===== config.mk =====
export PLATFORM = asap7
export DESIGN_NAME = dac_spi_master
export DESIGN_NICKNAME = d
export VERILOG_FILES = /design/src/rtl/dac_spi_master.sv
export SDC_FILE = /design/constraint.sdc
export NUM_CORES = 1
export LEC_CHECK = 0
export ABC_CLOCK_PERIOD_IN_PS = 1230
export BUFFER_PORTS_ARGS = -buffer_cell BUFx2_ASAP7_75t_R
export CORE_ASPECT_RATIO = 1.1
export CORE_MARGIN = 0.5
export CORE_UTILIZATION = 50
export CORNER = WC
export CTS_CLUSTER_SIZE = 28
export DETAILED_ROUTE_END_ITERATION = 10
export PLACE_DENSITY = 0.71
export SLEW_MARGIN = 20
export SYNTH_ARGS = -nofsm -noshare
export SYNTH_HDL_FRONTEND = slang
export SYNTH_SLANG_ARGS = --single-unit

===== constraint.sdc =====
# times in ps, capacitances in fF
create_clock -name SYS_CLK -period 1230 [get_ports SYS_CLK]
set_clock_uncertainty 15 [all_clocks]
set_input_delay 123 -clock SYS_CLK [delete_from_list [all_inputs] [get_ports SYS_CLK]]
set_output_delay 123 -clock SYS_CLK [all_outputs]
set_load 5 [all_outputs]

===== src/rtl/dac_spi_master.sv =====
// dac_spi_master: SPI master for the DACx0504 serial port.
// Turns one register command into a 24-bit frame (write) or a command frame
// followed by a NOP frame (read), and returns the readback data.
module dac_spi_master #(
    parameter int CLK_DIV = 8,   // SYS_CLK cycles per DAC_CLK period, even, >= 4
    parameter int CS_HOLD = 2,   // cycles from last DAC_CLK fall to DAC_CS_N rise, >= 1
    parameter int CS_GAP  = 4    // minimum cycles DAC_CS_N stays high between frames, >= 1
) (
    input  logic        SYS_CLK,
    input  logic        SYS_RST,
    input  logic        cmd_valid,
    output logic        cmd_ready,
    input  logic        cmd_rd,
    input  logic [3:0]  cmd_addr,
    input  logic [15:0] cmd_wdata,
    output logic        rsp_valid,
    output logic [15:0] rsp_rdata,
    output logic        rsp_err,
    output logic        DAC_CLK,
    output logic        DAC_SDI,
    output logic        DAC_CS_N,
    input  logic        DAC_SDO
);

    localparam int HALF       = CLK_DIV / 2;
    localparam int DIV_W      = $clog2(CLK_DIV);
    localparam int PH_W       = 8;
    localparam int FRAME_BITS = 24;

    typedef enum logic [2:0] {
        IDLE,
        SHIFT,
        HOLD,
        GAP,
        DONE
    } state_t;

    state_t       state_q, state_d;
    logic [DIV_W-1:0] divCnt_q, divCnt_d;
    logic [4:0]   bitCnt_q, bitCnt_d;
    logic [PH_W-1:0] phase_q, phase_d;
    logic [23:0]  shift_q, shift_d;
    logic [23:0]  cap_q, cap_d;
    logic         rd_q, rd_d;
    logic [3:0]   addr_q, addr_d;
    logic         pend_q, pend_d;
    logic         dacClk_q, dacClk_d;
    logic         csN_q, csN_d;
    logic         cmdReady_q, cmdReady_d;
    logic         rspValid_q, rspValid_d;
    logic [15:0]  rspRdata_q, rspRdata_d;
    logic         rspErr_q, rspErr_d;

    // Every output comes straight from a register so the SPI pins never glitch.
    assign cmd_ready = cmdReady_q;
    assign rsp_valid = rspValid_q;
    assign rsp_rdata = rspRdata_q;
    assign rsp_err   = rspErr_q;
    assign DAC_CLK   = dacClk_q;
    assign DAC_SDI   = shift_q[23];
    assign DAC_CS_N  = csN_q;

    // State and datapath registers; reset forces the port into its idle levels.
    always_ff @(posedge SYS_CLK or posedge SYS_RST) begin
        if (SYS_RST) begin
            state_q    <= IDLE;
            divCnt_q   <= '0;
            bitCnt_q   <= '0;
            phase_q    <= '0;
            shift_q    <= '0;
            cap_q      <= '0;
            rd_q       <= 1'b0;
            addr_q     <= '0;
            pend_q     <= 1'b0;
            dacClk_q   <= 1'b0;
            csN_q      <= 1'b1;
            cmdReady_q <= 1'b0;
            rspValid_q <= 1'b0;
            rspRdata_q <= '0;
            rspErr_q   <= 1'b0;
        end else begin
            state_q    <= state_d;
            divCnt_q   <= divCnt_d;
            bitCnt_q   <= bitCnt_d;
            phase_q    <= phase_d;
            shift_q    <= shift_d;
            cap_q      <= cap_d;
            rd_q       <= rd_d;
            addr_q     <= addr_d;
            pend_q     <= pend_d;
            dacClk_q   <= dacClk_d;
            csN_q      <= csN_d;
            cmdReady_q <= cmdReady_d;
            rspValid_q <= rspValid_d;
            rspRdata_q <= rspRdata_d;
            rspErr_q   <= rspErr_d;
        end
    end

    // Frame sequencer: IDLE -> SHIFT -> HOLD -> GAP -> (NOP frame ? SHIFT : DONE) -> IDLE.
    always_comb begin
        state_d    = state_q;
        divCnt_d   = divCnt_q;
        bitCnt_d   = bitCnt_q;
        phase_d    = phase_q;
        shift_d    = shift_q;
        cap_d      = cap_q;
        rd_d       = rd_q;
        addr_d     = addr_q;
        pend_d     = pend_q;
        dacClk_d   = dacClk_q;
        csN_d      = csN_q;
        rspValid_d = 1'b0;
        rspRdata_d = rspRdata_q;
        rspErr_d   = rspErr_q;

        case (state_q)
            IDLE: begin
                if (cmd_valid && cmdReady_q) begin
                    rd_d     = cmd_rd;
                    addr_d   = cmd_addr;
                    pend_d   = cmd_rd;
                    shift_d  = {cmd_rd, 3'b000, cmd_addr, (cmd_rd ? 16'h0000 : cmd_wdata)};
                    divCnt_d = '0;
                    bitCnt_d = '0;
                    dacClk_d = 1'b0;
                    csN_d    = 1'b0;
                    state_d  = SHIFT;
                end
            end

            SHIFT: begin
                if (divCnt_q == DIV_W'(CLK_DIV - 1)) begin
                    divCnt_d = '0;
                end else begin
                    divCnt_d = divCnt_q + 1'b1;
                end

                if (divCnt_q == DIV_W'(HALF - 1)) begin
                    // Rising edge: take the SDO bit the DAC presented during the low phase.
                    dacClk_d = 1'b1;
                    cap_d    = {cap_q[22:0], DAC_SDO};
                    bitCnt_d = bitCnt_q + 1'b1;
                end else if (divCnt_q == DIV_W'(CLK_DIV - 1)) begin
                    dacClk_d = 1'b0;
                    if (bitCnt_q == 5'(FRAME_BITS)) begin
                        phase_d = '0;
                        state_d = HOLD;
                    end else begin
                        shift_d = {shift_q[22:0], 1'b0};
                    end
                end
            end

            HOLD: begin
                if (phase_q == PH_W'(CS_HOLD - 1)) begin
                    csN_d   = 1'b1;
                    shift_d = '0;
                    phase_d = '0;
                    state_d = GAP;
                end else begin
                    phase_d = phase_q + 1'b1;
                end
            end

            GAP: begin
                if (phase_q == PH_W'(CS_GAP - 1)) begin
                    if (pend_q) begin
                        // Second frame of a read is an all-zero NOP that clocks the data back.
                        pend_d   = 1'b0;
                        shift_d  = '0;
                        divCnt_d = '0;
                        bitCnt_d = '0;
                        csN_d    = 1'b0;
                        state_d  = SHIFT;
                    end else begin
                        rspValid_d = 1'b1;
                        rspRdata_d = rd_q ? cap_q[15:0] : 16'h0000;
                        rspErr_d   = rd_q & ((cap_q[19:16] != addr_q) | ~cap_q[23]);
                        state_d    = DONE;
                    end
                end else begin
                    phase_d = phase_q + 1'b1;
                end
            end

            DONE: begin
                state_d = IDLE;
            end

            default: begin
                state_d = IDLE;
            end
        endcase

        cmdReady_d = (state_d == IDLE);
    end

endmodule

# After elaboration in Yosys (flattened, before gate mapping)
# Cells that the tools add are included.
[totals]
reg_bits = 94
inputBits = 25
output_inout_bits = 22
elab_cells = 109
[op_classes]
addsub = 3
n_eq_ne = 20
n_mux = 48
bitwise_logic = 4
reduce_logical = 19
[ops]
columns = ["operator", "count"]
rows = [
  ["24-bit 2-to-1 mux", 7],
  ["24-bit one-hot mux with 4 select lines", 1],
  ["8-bit 2-to-1 mux", 5],
  ["3-bit 2-to-1 mux", 11],
  ["16-bit 2-to-1 mux", 2],
  ["8-bit one-hot mux with 3 select lines", 1],
  ["5-bit 2-to-1 mux", 4],
  ["2-bit inequality test, second input constant", 10],
  ["5-bit one-hot mux with 3 select lines", 1],
  ["5-bit AND reduction", 3],
  ["3-bit one-hot mux with 4 select lines", 1],
  ["1-bit 2-to-1 mux", 11],
  ["3-bit by 2-bit == test with 1-bit output, second input constant", 3],
  ["3-bit one-hot mux with 3 select lines", 1],
  ["3-bit AND reduction", 3],
  ["3-bit nonzero test", 3],
  ["8-bit by 1-bit adder with 8-bit output, second input constant", 1],
  ["8-bit by 1-bit == test with 1-bit output, second input constant", 1],
  ["8-bit by 2-bit == test with 1-bit output, second input constant", 1],
  ["8-bit AND reduction", 1],
  ["3-bit logical NOT", 2],
  ["5-bit by 1-bit adder with 5-bit output, second input constant", 1],
  ["5-bit == test, second input constant", 1],
  ["4-bit inequality test", 1],
  ["14 further kinds", 18],
]

# Depth between registers and ports, before layout
# Gate-level depths: netlist (run 1).
[logic_depth]
depth_word = 6
mapped_depth = 8
ltp_nobuf = 6

# Least setup slack after synthesis (run 1)
# OpenSTA, ideal clock, no wires.
[synth_path]
kind = "register to register"
from = "reg divCnt_q[2]"
to = "reg phase_q[2]"
setup_time_ps = 33.0
t_arrival_ps = 423.6
required_time_ps = 1182.0
path_slack_ps = 758.4
path_stages_with_launch = 8
n_path_buf = 1
synth_period_minus_slack_ps = 471.6
path_cell_list = "DFFASRHQNx1 > OR3x1 > OR5x1 > AO221x2 > INVx4 > AO21x1 > OA211x2 > BUFx3"
[synth_via]
elab_chain_cells = 3
word_cells_on_any_way = 5
classes_between = "eq/ne: 4; reduce/logical: 1"
[synth_lines]
columns = ["element", "line_no", "text"]
rows = [
  ["start: declaration", "39", "logic [DIV_W-1:0] divCnt_q, divCnt_d;"],
  ["start signal: assignment", "83", "divCnt_q <= divCnt_d;"],
  ["3-bit by 2-bit == test with 1-bit output or 3-bit == test (tied branches)", "139, 144", ""],
  ["2-bit inequality test (no source line)", "--", ""],
  ["5-bit AND reduction (no source line) (*)", "--", ""],
  ["end signal: assignment", "85", "phase_q <= phase_d;"],
  ["end: declaration", "41", "logic [PH_W-1:0] phase_q, phase_d;"],
]
# Every way passes the cells marked *; elsewhere a longest branch is shown, timed or not.
# A chain may end at the register's enable or synchronous reset.

# Final worst setup path (run 1)
[layout_path]
from = "reg state_q[0]"
to = "reg shift_q[0]"
[layout_via]
elab_chain_cells = 3
word_cells_on_any_way = 14
classes_between = "eq/ne: 10; mux: 1; reduce/logical: 3"
[layout_lines]
columns = ["element", "line_no", "text"]
rows = [
  ["start: declaration", "38", "state_t state_q, state_d;"],
  ["start signal: assignment", "82", "state_q <= state_d;"],
  ["3-bit by 2-bit == test with 1-bit output, or another cell as far along", "117", "case (state_q)"],
  ["4-bit nonzero test (no source line) or 2-bit inequality test (tied branches)", "--", ""],
  ["8-bit AND reduction (no source line)", "--", ""],
  ["end signal: assignment", "86", "shift_q <= shift_d;"],
  ["end: declaration", "42", "logic [23:0] shift_q, shift_d;"],
]
# Parallel ways exist; a longest one is shown, timed or not.

==> results of run 1 <==
cells by family (layout without fill, tap and decap cells):
logic type | Yosys count | after routing | share of synthesized area (%)
other | 1 | 93 | 0.0626
XOR/XNOR | 5 | 5 | 1.15
flip-flops | 93 | 93 | 50.4
buffers and inverters | 94 | 130 | 7.76
AND/OR/NAND/NOR | 142 | 142 | 18.6
AO/OA/AOI/OAI | 130 | 130 | 22.0
per-layer routing:
metal  track usage [%]  share of wire, %  wire [microns]
M4                2.01               8.0              96
M6                   0                 0               0
M2                21.9                38             455
M7                   0                 0               0
M3                19.1                51             611
M5                2.98               2.4              29
registers in the layout, summed over array words and instances (netlist names), 2 cells and up:
| name | cells |
|---|---|
| addr_q | 4 |
| rsp_rdata | 16 |
| shift_q | 24 |
| cap_q | 24 |
| state_q | 2 |
| phase_q | 8 |
| divCnt_q | 3 |
| bitCnt_q | 5 |
report_power, final:
part	switching, uW	internal (uW)
Sequential	0.224	46.1
Combinational	3.82	1.10
Clock	22.3	21.0
Total	26.3	68.1
cells in the final DEF, fill, tap and decap left out, types with 15 or more instances in the layout:
| master | instances |
|---|---|
| AO21x1 | 17 |
| AOI21x1 | 51 |
| OAI21x1 | 22 |
| AND3x1 | 28 |
| BUFx2 | 51 |
| INVx1 | 58 |
| AND2x2 | 26 |
| OR3x1 | 34 |
| DFFASRHQNx1 | 93 |
| OA33x2 | 15 |
| NAND2x1 | 19 |
| TIEHIx1 | 93 |
final cells by class:
cell class	count	area share, %
sequential	93	44.1
multi-input combinational	277	36.5
timing repair buffer	55	5.27
tie	93	5.09
inverter	60	3.39
tap	90	3.28
clock buffer	13	2.13
clock inverter	2	0.182
worst paths after layout:
kind	start	end	slack, ps	depth (start not counted)
worst min-delay path	DAC_SDO	cap_q[0]	42	2
min in group asynchronous	SYS_RST	divCnt_q[1]	48	2
worst min register to register	rsp_rdata[9]	rsp_rdata[9]	66	1
max in group asynchronous	SYS_RST	rsp_err	944	3
worst max-delay path	state_q[0]	shift_q[0]	571	6
worst max register to register	state_q[0]	shift_q[0]	571	6
per-stage QoR:
| stage | total power, uW | cells |
|---|---|---|
| CTS | 96.1 | 679 |
| detailed placement | 53.5 | 664 |
| global placement | 53.5 | 664 |
| floorplan | 52.2 | 557 |
| finish | 95.4 | 683 |
| global route | 98.9 | 683 |
critical path, cell delays in order, from the launching register on:
cell	delay (ps)
DFFASRHQNx1	86
BUFx2	106
XNOR2x2	86
AND4x1	27
OA211x2	103
NAND2x2	135
AO21x1	58
==> impl_results.md, run 1 <==
- Run status: completed
- Synth top cells by count: DFFASRHQNx1, INVx1, AOI21x1
- HPWL Detailed: 812 microns
- Unique masters post-synth: 35
- Final setup viols: 0
- Synth top area share: 50.4%
- Synth Register Bits: a little over 90
- Resize count post-CTS: 0
- Post-Place Cell Area: between 70 and 80 sq um
- Worst VDD drop: 0.000642 V
- Worst EP arrival: 710 ps
- Ys flop type: DFFASRHQNx1
- Yosys warning total: 1
- Overall routed net length: roughly 1.2 mm
- Share of layout cells above drive strength 1: 25.0%
- Top-count cell post-synth: DFFASRHQNx1
- H-tree Lvls: 3
- Worst slew margin: 21.1%
- Worst-Margin Slew: 252 ps
- Synth area leader: DFFASRHQNx1
- Initial DRC count: 120
- Post-route setup slack: 571 ps
- Port bufs: 46
- RSZ-0062 raised after global routing: false
- Die H: 13.4 microns
- Initial DRT Pass Iterations: 4
- Clock root buffer: BUFx4
- Tightest Hold Check Type: in -> reg
- Setup Fix Bufs, Post-CTS: 0
- Total negative setup slack: 0 ps
- Total grt overflow: 0
- Final core occ: 58.6%
- Critical path class: reg -> reg
- Synth-to-Final Area Change: 14.3%
- Cells after Synth: 465
- Vias/cell: 6.81
- Final period utilization: 53.6%
- GPL Wtd Cong: about 0.50
- Antenna Nets Post-Route: 0
- CTS Sinks: slightly above 90
- Setup WS pre-CTS: 530 ps
- Die X: 12.3 microns
- CTS tree: built
- Routed vias: approximately 4700
- Die area: 164 sq um
- FILL cells: 731
- Core region area: 136 sq um
- Initial Utilization: 51.2%
- Hold WS: 41.8 ps
- NumNets Final: 614
- # rows: 45
- FF/Latch Area: ~35 sq um
- Critical Path End Type: flop
- Cell area power density: 1190 nW/um^2
- TritonCTS Buffers: 9
- Hold Fails Final Rpt: 0
- Mapped Area: 69.9 sq um
- Ant. Diodes: 0
- Global-route wire length before repair: 1.99 mm
- Syn avg cell area: 0.150 sq um
- Vias in the first global route: between 4000 and 5000
- Leakage: 0.936 uW
- # IOs: 47
- F_max: 1.52 GHz
- Cts hold-fix bufs: 0
- CP Launch Type: flop
- Required @ worst endpoint: 1281 ps
- Wire per inst: ~1.7 microns
- Final std cell area, no fill: 79.9 sq um
- Max-cap violations: 0
- Worst-Skew Late Latency: 95 ps
- Area contributors post-synth: DFFASRHQNx1, AOI21x1, OR3x1
- Max-slew violations: 0
- Worst-path clk slew: 40 ps
- Post-synthesis sequential area ratio: 50.4%
- Max clock buf depth: 2
- GRT Util Overall: 9.36%
- Asr flop ratio synth: between 90% and 100%
- Drt drc: 0
- CP max FO: 35
- Area of the multi-input gates: 29.2 sq um
- Largest net degree at the start of global routing: 61
- Fin crit period: approximately 660 ps
No activity file was read; power rests on OpenSTA's default activity.
==> run 2, diff against run 1 <==
--- a/config.mk
+++ b/config.mk
@@ -5,7 +5,7 @@
 export SDC_FILE = /design/constraint.sdc
 export NUM_CORES = 1
 export LEC_CHECK = 0
-export ABC_CLOCK_PERIOD_IN_PS = 1230
+export ABC_CLOCK_PERIOD_IN_PS = 635
 export BUFFER_PORTS_ARGS = -buffer_cell BUFx2_ASAP7_75t_R
 export CORE_ASPECT_RATIO = 1.1
 export CORE_MARGIN = 0.5
==> constraint.sdc (replaced) <==
# times in ps, capacitances in fF
create_clock -name SYS_CLK -period 635 [get_ports SYS_CLK]
set_clock_uncertainty 15 [all_clocks]
set_input_delay 63.5 -clock SYS_CLK [delete_from_list [all_inputs] [get_ports SYS_CLK]]
set_output_delay 63.5 -clock SYS_CLK [all_outputs]
set_load 5 [all_outputs]
==> run 2 against run 1 <==
Compared with the run above: final area is 0.75% higher; flip-flop and latch count stayed put; setup slack worse by 500 ps; count of clock-buffer cells in the layout is 1 higher; via count is 2.1% higher; critical path depth stayed put; wire length is 1.8% lower; sequential power is 93% higher; register-to-register slack worse by 500 ps; utilization is 0.44 points higher; non-clock buffer count is 9 higher; critical endpoint is now shift_q[21].
==> impl_results.md, run 2 (synthesis gave the netlist of run 1 again) <==
- Die area: 164 sq um (unchanged)
- # IOs: 47 (unchanged)
- Worst EP arrival: 608 ps (-102 ps)
- Fin crit period: 560 ps (-98.9 ps)
- Leakage: 0.939 uW (+0.32%)
- Clock root buffer: BUFx4
- CTS tree: built
- Largest net degree at the start of global routing: 63 (+3.3%)
- Initial DRT Pass Iterations: 4 (unchanged)
- Worst-path clk slew: 38 ps (about the same)
- Hold Fails Final Rpt: 0 (unchanged)
- CTS Sinks: 93 (unchanged)
- Ant. Diodes: 0 (unchanged)
- Die X: 12.3 microns (unchanged)
- Final setup viols: 0 (unchanged)
- Overall routed net length: 1.17 mm (-1.8%)
- RR Startpoint: state_q[0]
- Max clock buf depth: 2 (unchanged)
- Setup Fix Bufs, Post-CTS: 0 (unchanged)
- GPL Wtd Cong: 0.511 (+3.0%)
- Cells on worst reg2reg path: 6 (unchanged)
- Port bufs: 46 (unchanged)
- Core region area: 136 sq um (unchanged)
- Total grt overflow: 0 (unchanged)
- Final std cell area, no fill: 80.5 sq um (+0.75%)
- Max-slew violations: 0 (unchanged)
- Critical path class: reg -> reg
- Initial Utilization: 51.2% (unchanged)
- Worst slew margin: 32.3% (+11 points)
- Post-Place Cell Area: 78.2 sq um (+0.81%)
- F_max: 1.79 GHz (+18%)
- CP Launch Type: flop
- Resize count post-CTS: 0 (unchanged)
- Required @ worst endpoint: 683 ps (-598 ps)
- Vias in the first global route: 4369 (+0.11%)
- Reg2reg setup slack: 75 ps (-496 ps)
- RSZ-0062 raised after global routing: false
- Max-cap violations: 0 (unchanged)
- Synth-to-Final Area Change: 15.2%
- Cts hold-fix bufs: 5 (+5)
- Cell area power density: 2280 nW/um^2 (+91%)
- Routed vias: 4746 (+2.1%)
- Worst VDD drop: 0.00160 V (+150%)
- # rows: 45 (unchanged)
- Worst setup path start: state_q[0]
- Final period utilization: 88.2% (+35 points)
- Run status: completed
- Critical Path End Type: flop
- Total negative setup slack: 0 ps (unchanged)
- Die H: 13.4 microns (unchanged)
- Tightest Hold Check Type: in -> reg
- HPWL Detailed: 834 microns (+2.8%)
- CP max FO: 27 (-23%)
- Drt drc: 0 (unchanged)
- GRT Util Overall: 9.43% (+0.073 points)
- Antenna Nets Post-Route: 0 (unchanged)
- H-tree Lvls: 3 (unchanged)
- Wire per inst: 1.69 microns (-3.2%)
- RR Endpoint: shift_q[21]
- Worst-Skew Late Latency: 96 ps (about the same)
- Global-route wire length before repair: 2.01 mm (+0.85%)
- Worst Setup EP: shift_q[21]
- Share of layout cells above drive strength 1: 26.2% (+1.2 points)
- Worst-Margin Slew: 217 ps (-35.8 ps)
- Initial DRC count: 163 (+36%)
- TritonCTS Buffers: 9 (unchanged)
- Vias/cell: 6.85 (+0.59%)
- NumNets Final: 623 (+1.5%)
- Most frequent cells in the layout: DFFASRHQNx1, TIEHIx1, BUFx2
-- run 2: cell count changes in the layout (fill, tap and decap cells not counted), sizes merged --
cell and change:
BUF +10
-- run 2: worst min path at each step --
stage / slack (ps) / depth (start not counted) / from / endpoint
6_report: 11 / 3 / DAC_SDO / cap_q[0]
5_1_grt: 3 / 3 / DAC_SDO / cap_q[0]
2_1_floorplan: 63 / 1 / cmd_addr[0] / addr_q[0]
4_1_cts: 0.3 / 2 / SYS_RST / bitCnt_q[4]
3_3_place_gp: 67 / 1 / rsp_rdata[8] / rsp_rdata[8]
3_5_place_dp: 68 / 1 / rsp_rdata[5] / rsp_rdata[5]
-- run 2: metal layers --
layer  wire length (microns)  track usage, %
M2                       440            22.5
M3                       610            19.2
M4                        92            1.71
M5                        28            2.93
M6                         0               0
M7                         0               0
-- run 2: final cells by class --
type	count	area, sq um
Tie cell	93	4.07
Clock buffer	14	1.72
Tap cell	90	2.62
Inverter	60	2.71
Timing Repair Buffer	64	4.78
Sequential cell	93	35.3
Clock inverter	2	0.160
Multi-Input combinational cell	277	29.2
Fill cell	748	56.0
-- run 2: where the power goes --
group | switching, uW | leakage (uW) | total, uW | internal, uW
combinational | 7.47 | 0.697 | 10.7 | 2.58
clock | 43.4 | 0.0324 | 83.3 | 39.8
sequential | 0.441 | 0.210 | 89.9 | 89.2
total | 51.3 | 0.939 | 184 | 132
-- run 2: critical path, cell delays in order, from the launching register on --
cell and delay [ps]:
DFFASRHQNx1 144, BUFx5 81, OR2x2 60, AO21x1 52, BUFx2 73, OA211x2 81, AOI21x1 20
-- run 2: through the flow --
step                hold WS (ps)  cells  total power (uW)  setup slack (ps)  utilization (%)
floorplan                   63.3    557               100               163                -
CTS                        0.330    692               185              77.8             58.9
global route                3.24    693               191              58.2             59.0
global placement            66.8    671               103              92.4             57.3
finish                      11.4    693               184              75.1             59.0
detailed placement          67.6    671               103              84.1             57.3
==> run 3, diff against run 2 <==
--- a/config.mk
+++ b/config.mk
@@ -7,13 +7,14 @@
 export LEC_CHECK = 0
 export ABC_CLOCK_PERIOD_IN_PS = 635
 export BUFFER_PORTS_ARGS = -buffer_cell BUFx2_ASAP7_75t_R
+export CELL_PAD_IN_SITES_DETAIL_PLACEMENT = 0
+export CELL_PAD_IN_SITES_GLOBAL_PLACEMENT = 2
 export CORE_ASPECT_RATIO = 1.1
-export CORE_MARGIN = 0.5
-export CORE_UTILIZATION = 50
+export CORE_UTILIZATION = 41
 export CORNER = WC
 export CTS_CLUSTER_SIZE = 28
 export DETAILED_ROUTE_END_ITERATION = 10
-export PLACE_DENSITY = 0.71
+export PLACE_DENSITY_LB_ADDON = 0.1
 export SLEW_MARGIN = 20
 export SYNTH_ARGS = -nofsm -noshare
 export SYNTH_HDL_FRONTEND = slang
==> run 3 against run 2 <==
Compared with the run above: global-route usage is 2.2 points lower; wire length is 10% higher; critical path type unchanged; highest routed layer unchanged; count of clock-buffer cells in the layout is 3 lower; sequential share of layout area is 0.14 points lower; fmax is 2.2% higher; non-clock buffer count stayed put; combinational power hardly changed; register-to-register slack better by 12 ps; via count is 1.4% lower; hold slack worse by 4.4 ps; utilization is 11 points lower.
==> impl_results.md, run 3 (synthesis gave the netlist of run 1 again) <==
- Max-slew violations: 0 (unchanged)
- Worst EP arrival: 600 ps (-8 ps)
- GRT Util Overall: 7.20% (-2.2 points)
- Max clock buf depth: 2 (unchanged)
- Routed vias: 4681 (-1.4%)
- Reg2reg setup slack: 87 ps (+12 ps)
- RR Startpoint: state_q[0]
- RR Endpoint: shift_q[12]
- NumNets Final: 623 (unchanged)
- GPL Wtd Cong: 0.532 (+4.0%)
- Initial DRC count: 129 (-21%)
- Tightest Hold Check Type: in -> reg
- # IOs: 47 (unchanged)
- Setup Fix Bufs, Post-CTS: 0 (unchanged)
- Placed cell count: 681 (+1.5%)
- Max-cap violations: 0 (unchanged)
- Critical path class: reg -> reg
- Crit path cell chain: XNOR2x2, AND4x1, OA211x2, NAND2x2, BUFx3, AOI21x1
- Worst-path clk slew: 44 ps (+6 ps)
- Worst slew margin: 28.0% (-4.3 points)
- Required @ worst endpoint: 687 ps (+5 ps)
- Ant. Diodes: 0 (unchanged)
- Total grt overflow: 0 (unchanged)
- Synth-to-Final Area Change: 15.5%
- Initial DRT Pass Iterations: 3 (-1)
- Crit-path slowest cell: DFFASRHQNx1
- Critical Path End Type: flop
- Most frequent cells in the layout: DFFASRHQNx1, TIEHIx1, BUFx2
- Largest net degree at the start of global routing: 63 (unchanged)
- Fin crit period: 548 ps (-12.3 ps)
- H-tree Lvls: 3 (unchanged)
- Initial Utilization: 41.7% (-9.5 points)
- F_max: 1.83 GHz (+2.2%)
- Worst-Margin Slew: 230 ps (+13.8 ps)
- Port bufs: 46 (unchanged)
- Overall routed net length: 1.29 mm (+10%)
- CP Launch Type: flop
- Clock root buffer: BUFx4
- Core region area: 168 sq um (+23%)
- Resize count post-CTS: 0 (unchanged)
- Wire per inst: 1.83 microns (+8.4%)
- CP max FO: 18 (-33%)
- Vias in the first global route: 4434 (+1.5%)
- Total negative setup slack: 0 ps (unchanged)
- Non-filler cells, final: 703 (+1.4%)
- Hold Fails Final Rpt: 0 (unchanged)
- Slowest stage delay, CP: 156 ps (+12 ps)
- TritonCTS Buffers: 9 (unchanged)
- Global-route wire length before repair: 2.13 mm (+6.1%)
- Cell area power density: 2220 nW/um^2 (-2.7%)
- Worst-Skew Late Latency: 98 ps (+2 ps)
- Vias/cell: 6.66 (-2.8%)
- Run status: completed
- Final period utilization: 86.2% (-1.9 points)
- Tot Pwr: 179 uW (-2.4%)
- Min-delay src: cmd_wdata[0]
- # rows: 50 (+11%)
- Die area: 227 sq um (+38%)
- RSZ-0062 raised after global routing: false
- Cells on worst reg2reg path: 6 (unchanged)
- Share of layout cells above drive strength 1: 26.2% (unchanged)
- CTS tree: built
- HPWL Detailed: 909 microns (+9.0%)
- Hold WS: 6.98 ps (-4.37 ps)
- Worst VDD drop: 0.000874 V (-45%)
- Antenna Nets Post-Route: 0 (unchanged)
- Leakage: 0.933 uW (-0.68%)
- Die H: 15.7 microns (+17%)
- Worst hold path stage count: 3 (unchanged)
- Hold path endpoint: shift_q[0]
- Drt drc: 0 (unchanged)
- Final setup viols: 0 (unchanged)
- CTS Sinks: 93 (unchanged)
- Die X: 14.5 microns (+18%)
run 3: cell types whose count changed in the layout (fill, tap and decap cells not counted), sizes merged:
cell / previous run / this run
BUF: 78 / 75
CKINVDC: 0 / 1
INV: 62 / 64
run 3: final cells by class:
| class | count | area [sq um] |
|---|---|---|
| timing repair buffer | 64 | 4.74 |
| inverter | 60 | 2.71 |
| fill | 879 | 86.9 |
| multi-input combinational | 277 | 29.2 |
| clock buffer | 11 | 1.17 |
| sequential | 93 | 35.3 |
| tap | 100 | 2.92 |
| tie | 93 | 4.07 |
| clock inverter | 5 | 0.729 |
run 3: where the power goes:
| part | total [uW] | internal [uW] | switching [uW] |
|---|---|---|---|
| clock | 79.0 | 29.6 | 49.3 |
| sequential | 89.7 | 89.1 | 0.424 |
| combinational | 10.8 | 2.58 | 7.50 |
| total | 179 | 121 | 57.2 |
run 3: worst max-delay path by stage:
stage	start	end	slack (ps)	cells after the start
floorplan	divCnt_q[2]	phase_q[2]	163	7
global placement	state_q[0]	shift_q[8]	102	6
detailed placement	state_q[0]	shift_q[2]	92	6
CTS	state_q[0]	shift_q[12]	90	6
global route	state_q[0]	shift_q[11]	71	6
finish	state_q[0]	shift_q[12]	87	6
run 3: timing repair:
action	in CTS	in global routing
hold buffers	6	0
setup endpoints to repair	0	0
hold endpoints to repair	19	0
run 3: metrics by stage:
| step | setup WS [ps] | cell area (sq um) | utilization (%) |
|---|---|---|---|
| 2_1_floorplan | 163 | 73.9 | - |
| 3_3_place_gp | 102 | 78.4 | 46.8 |
| 3_5_place_dp | 92.4 | 78.4 | 46.8 |
| 4_1_cts | 90.2 | 80.8 | 48.2 |
| 5_1_grt | 71.4 | 80.8 | 48.2 |
| 6_report | 87.4 | 80.8 | 48.2 |
run 3: layer usage:
| layer | GRT usage, % | up-vias | share of wire, % | routed length [microns] |
|---|---|---|---|---|
| M7 | 0 | - | 0 | 0 |
| M6 | 0 | 0 | 0 | 0 |
| M5 | 2.54 | 0 | 3.1 | 40 |
| M4 | 1.76 | 36 | 6.7 | 86 |
| M3 | 14.8 | 217 | 51 | 663 |
| M2 | 16.1 | 2653 | 39 | 499 |
| M1 | - | 1775 | - | - |
run 3: worst max-delay path: cells and delay by family, from the launching register on:
kind                      cells  cell delay [ps]
AOI/OAI and AO/OA             2              108
xor gates and xnor gates      1               60
buffers and inverters         1               63
DFF                           1              156
and+or+nand+nor               2              112
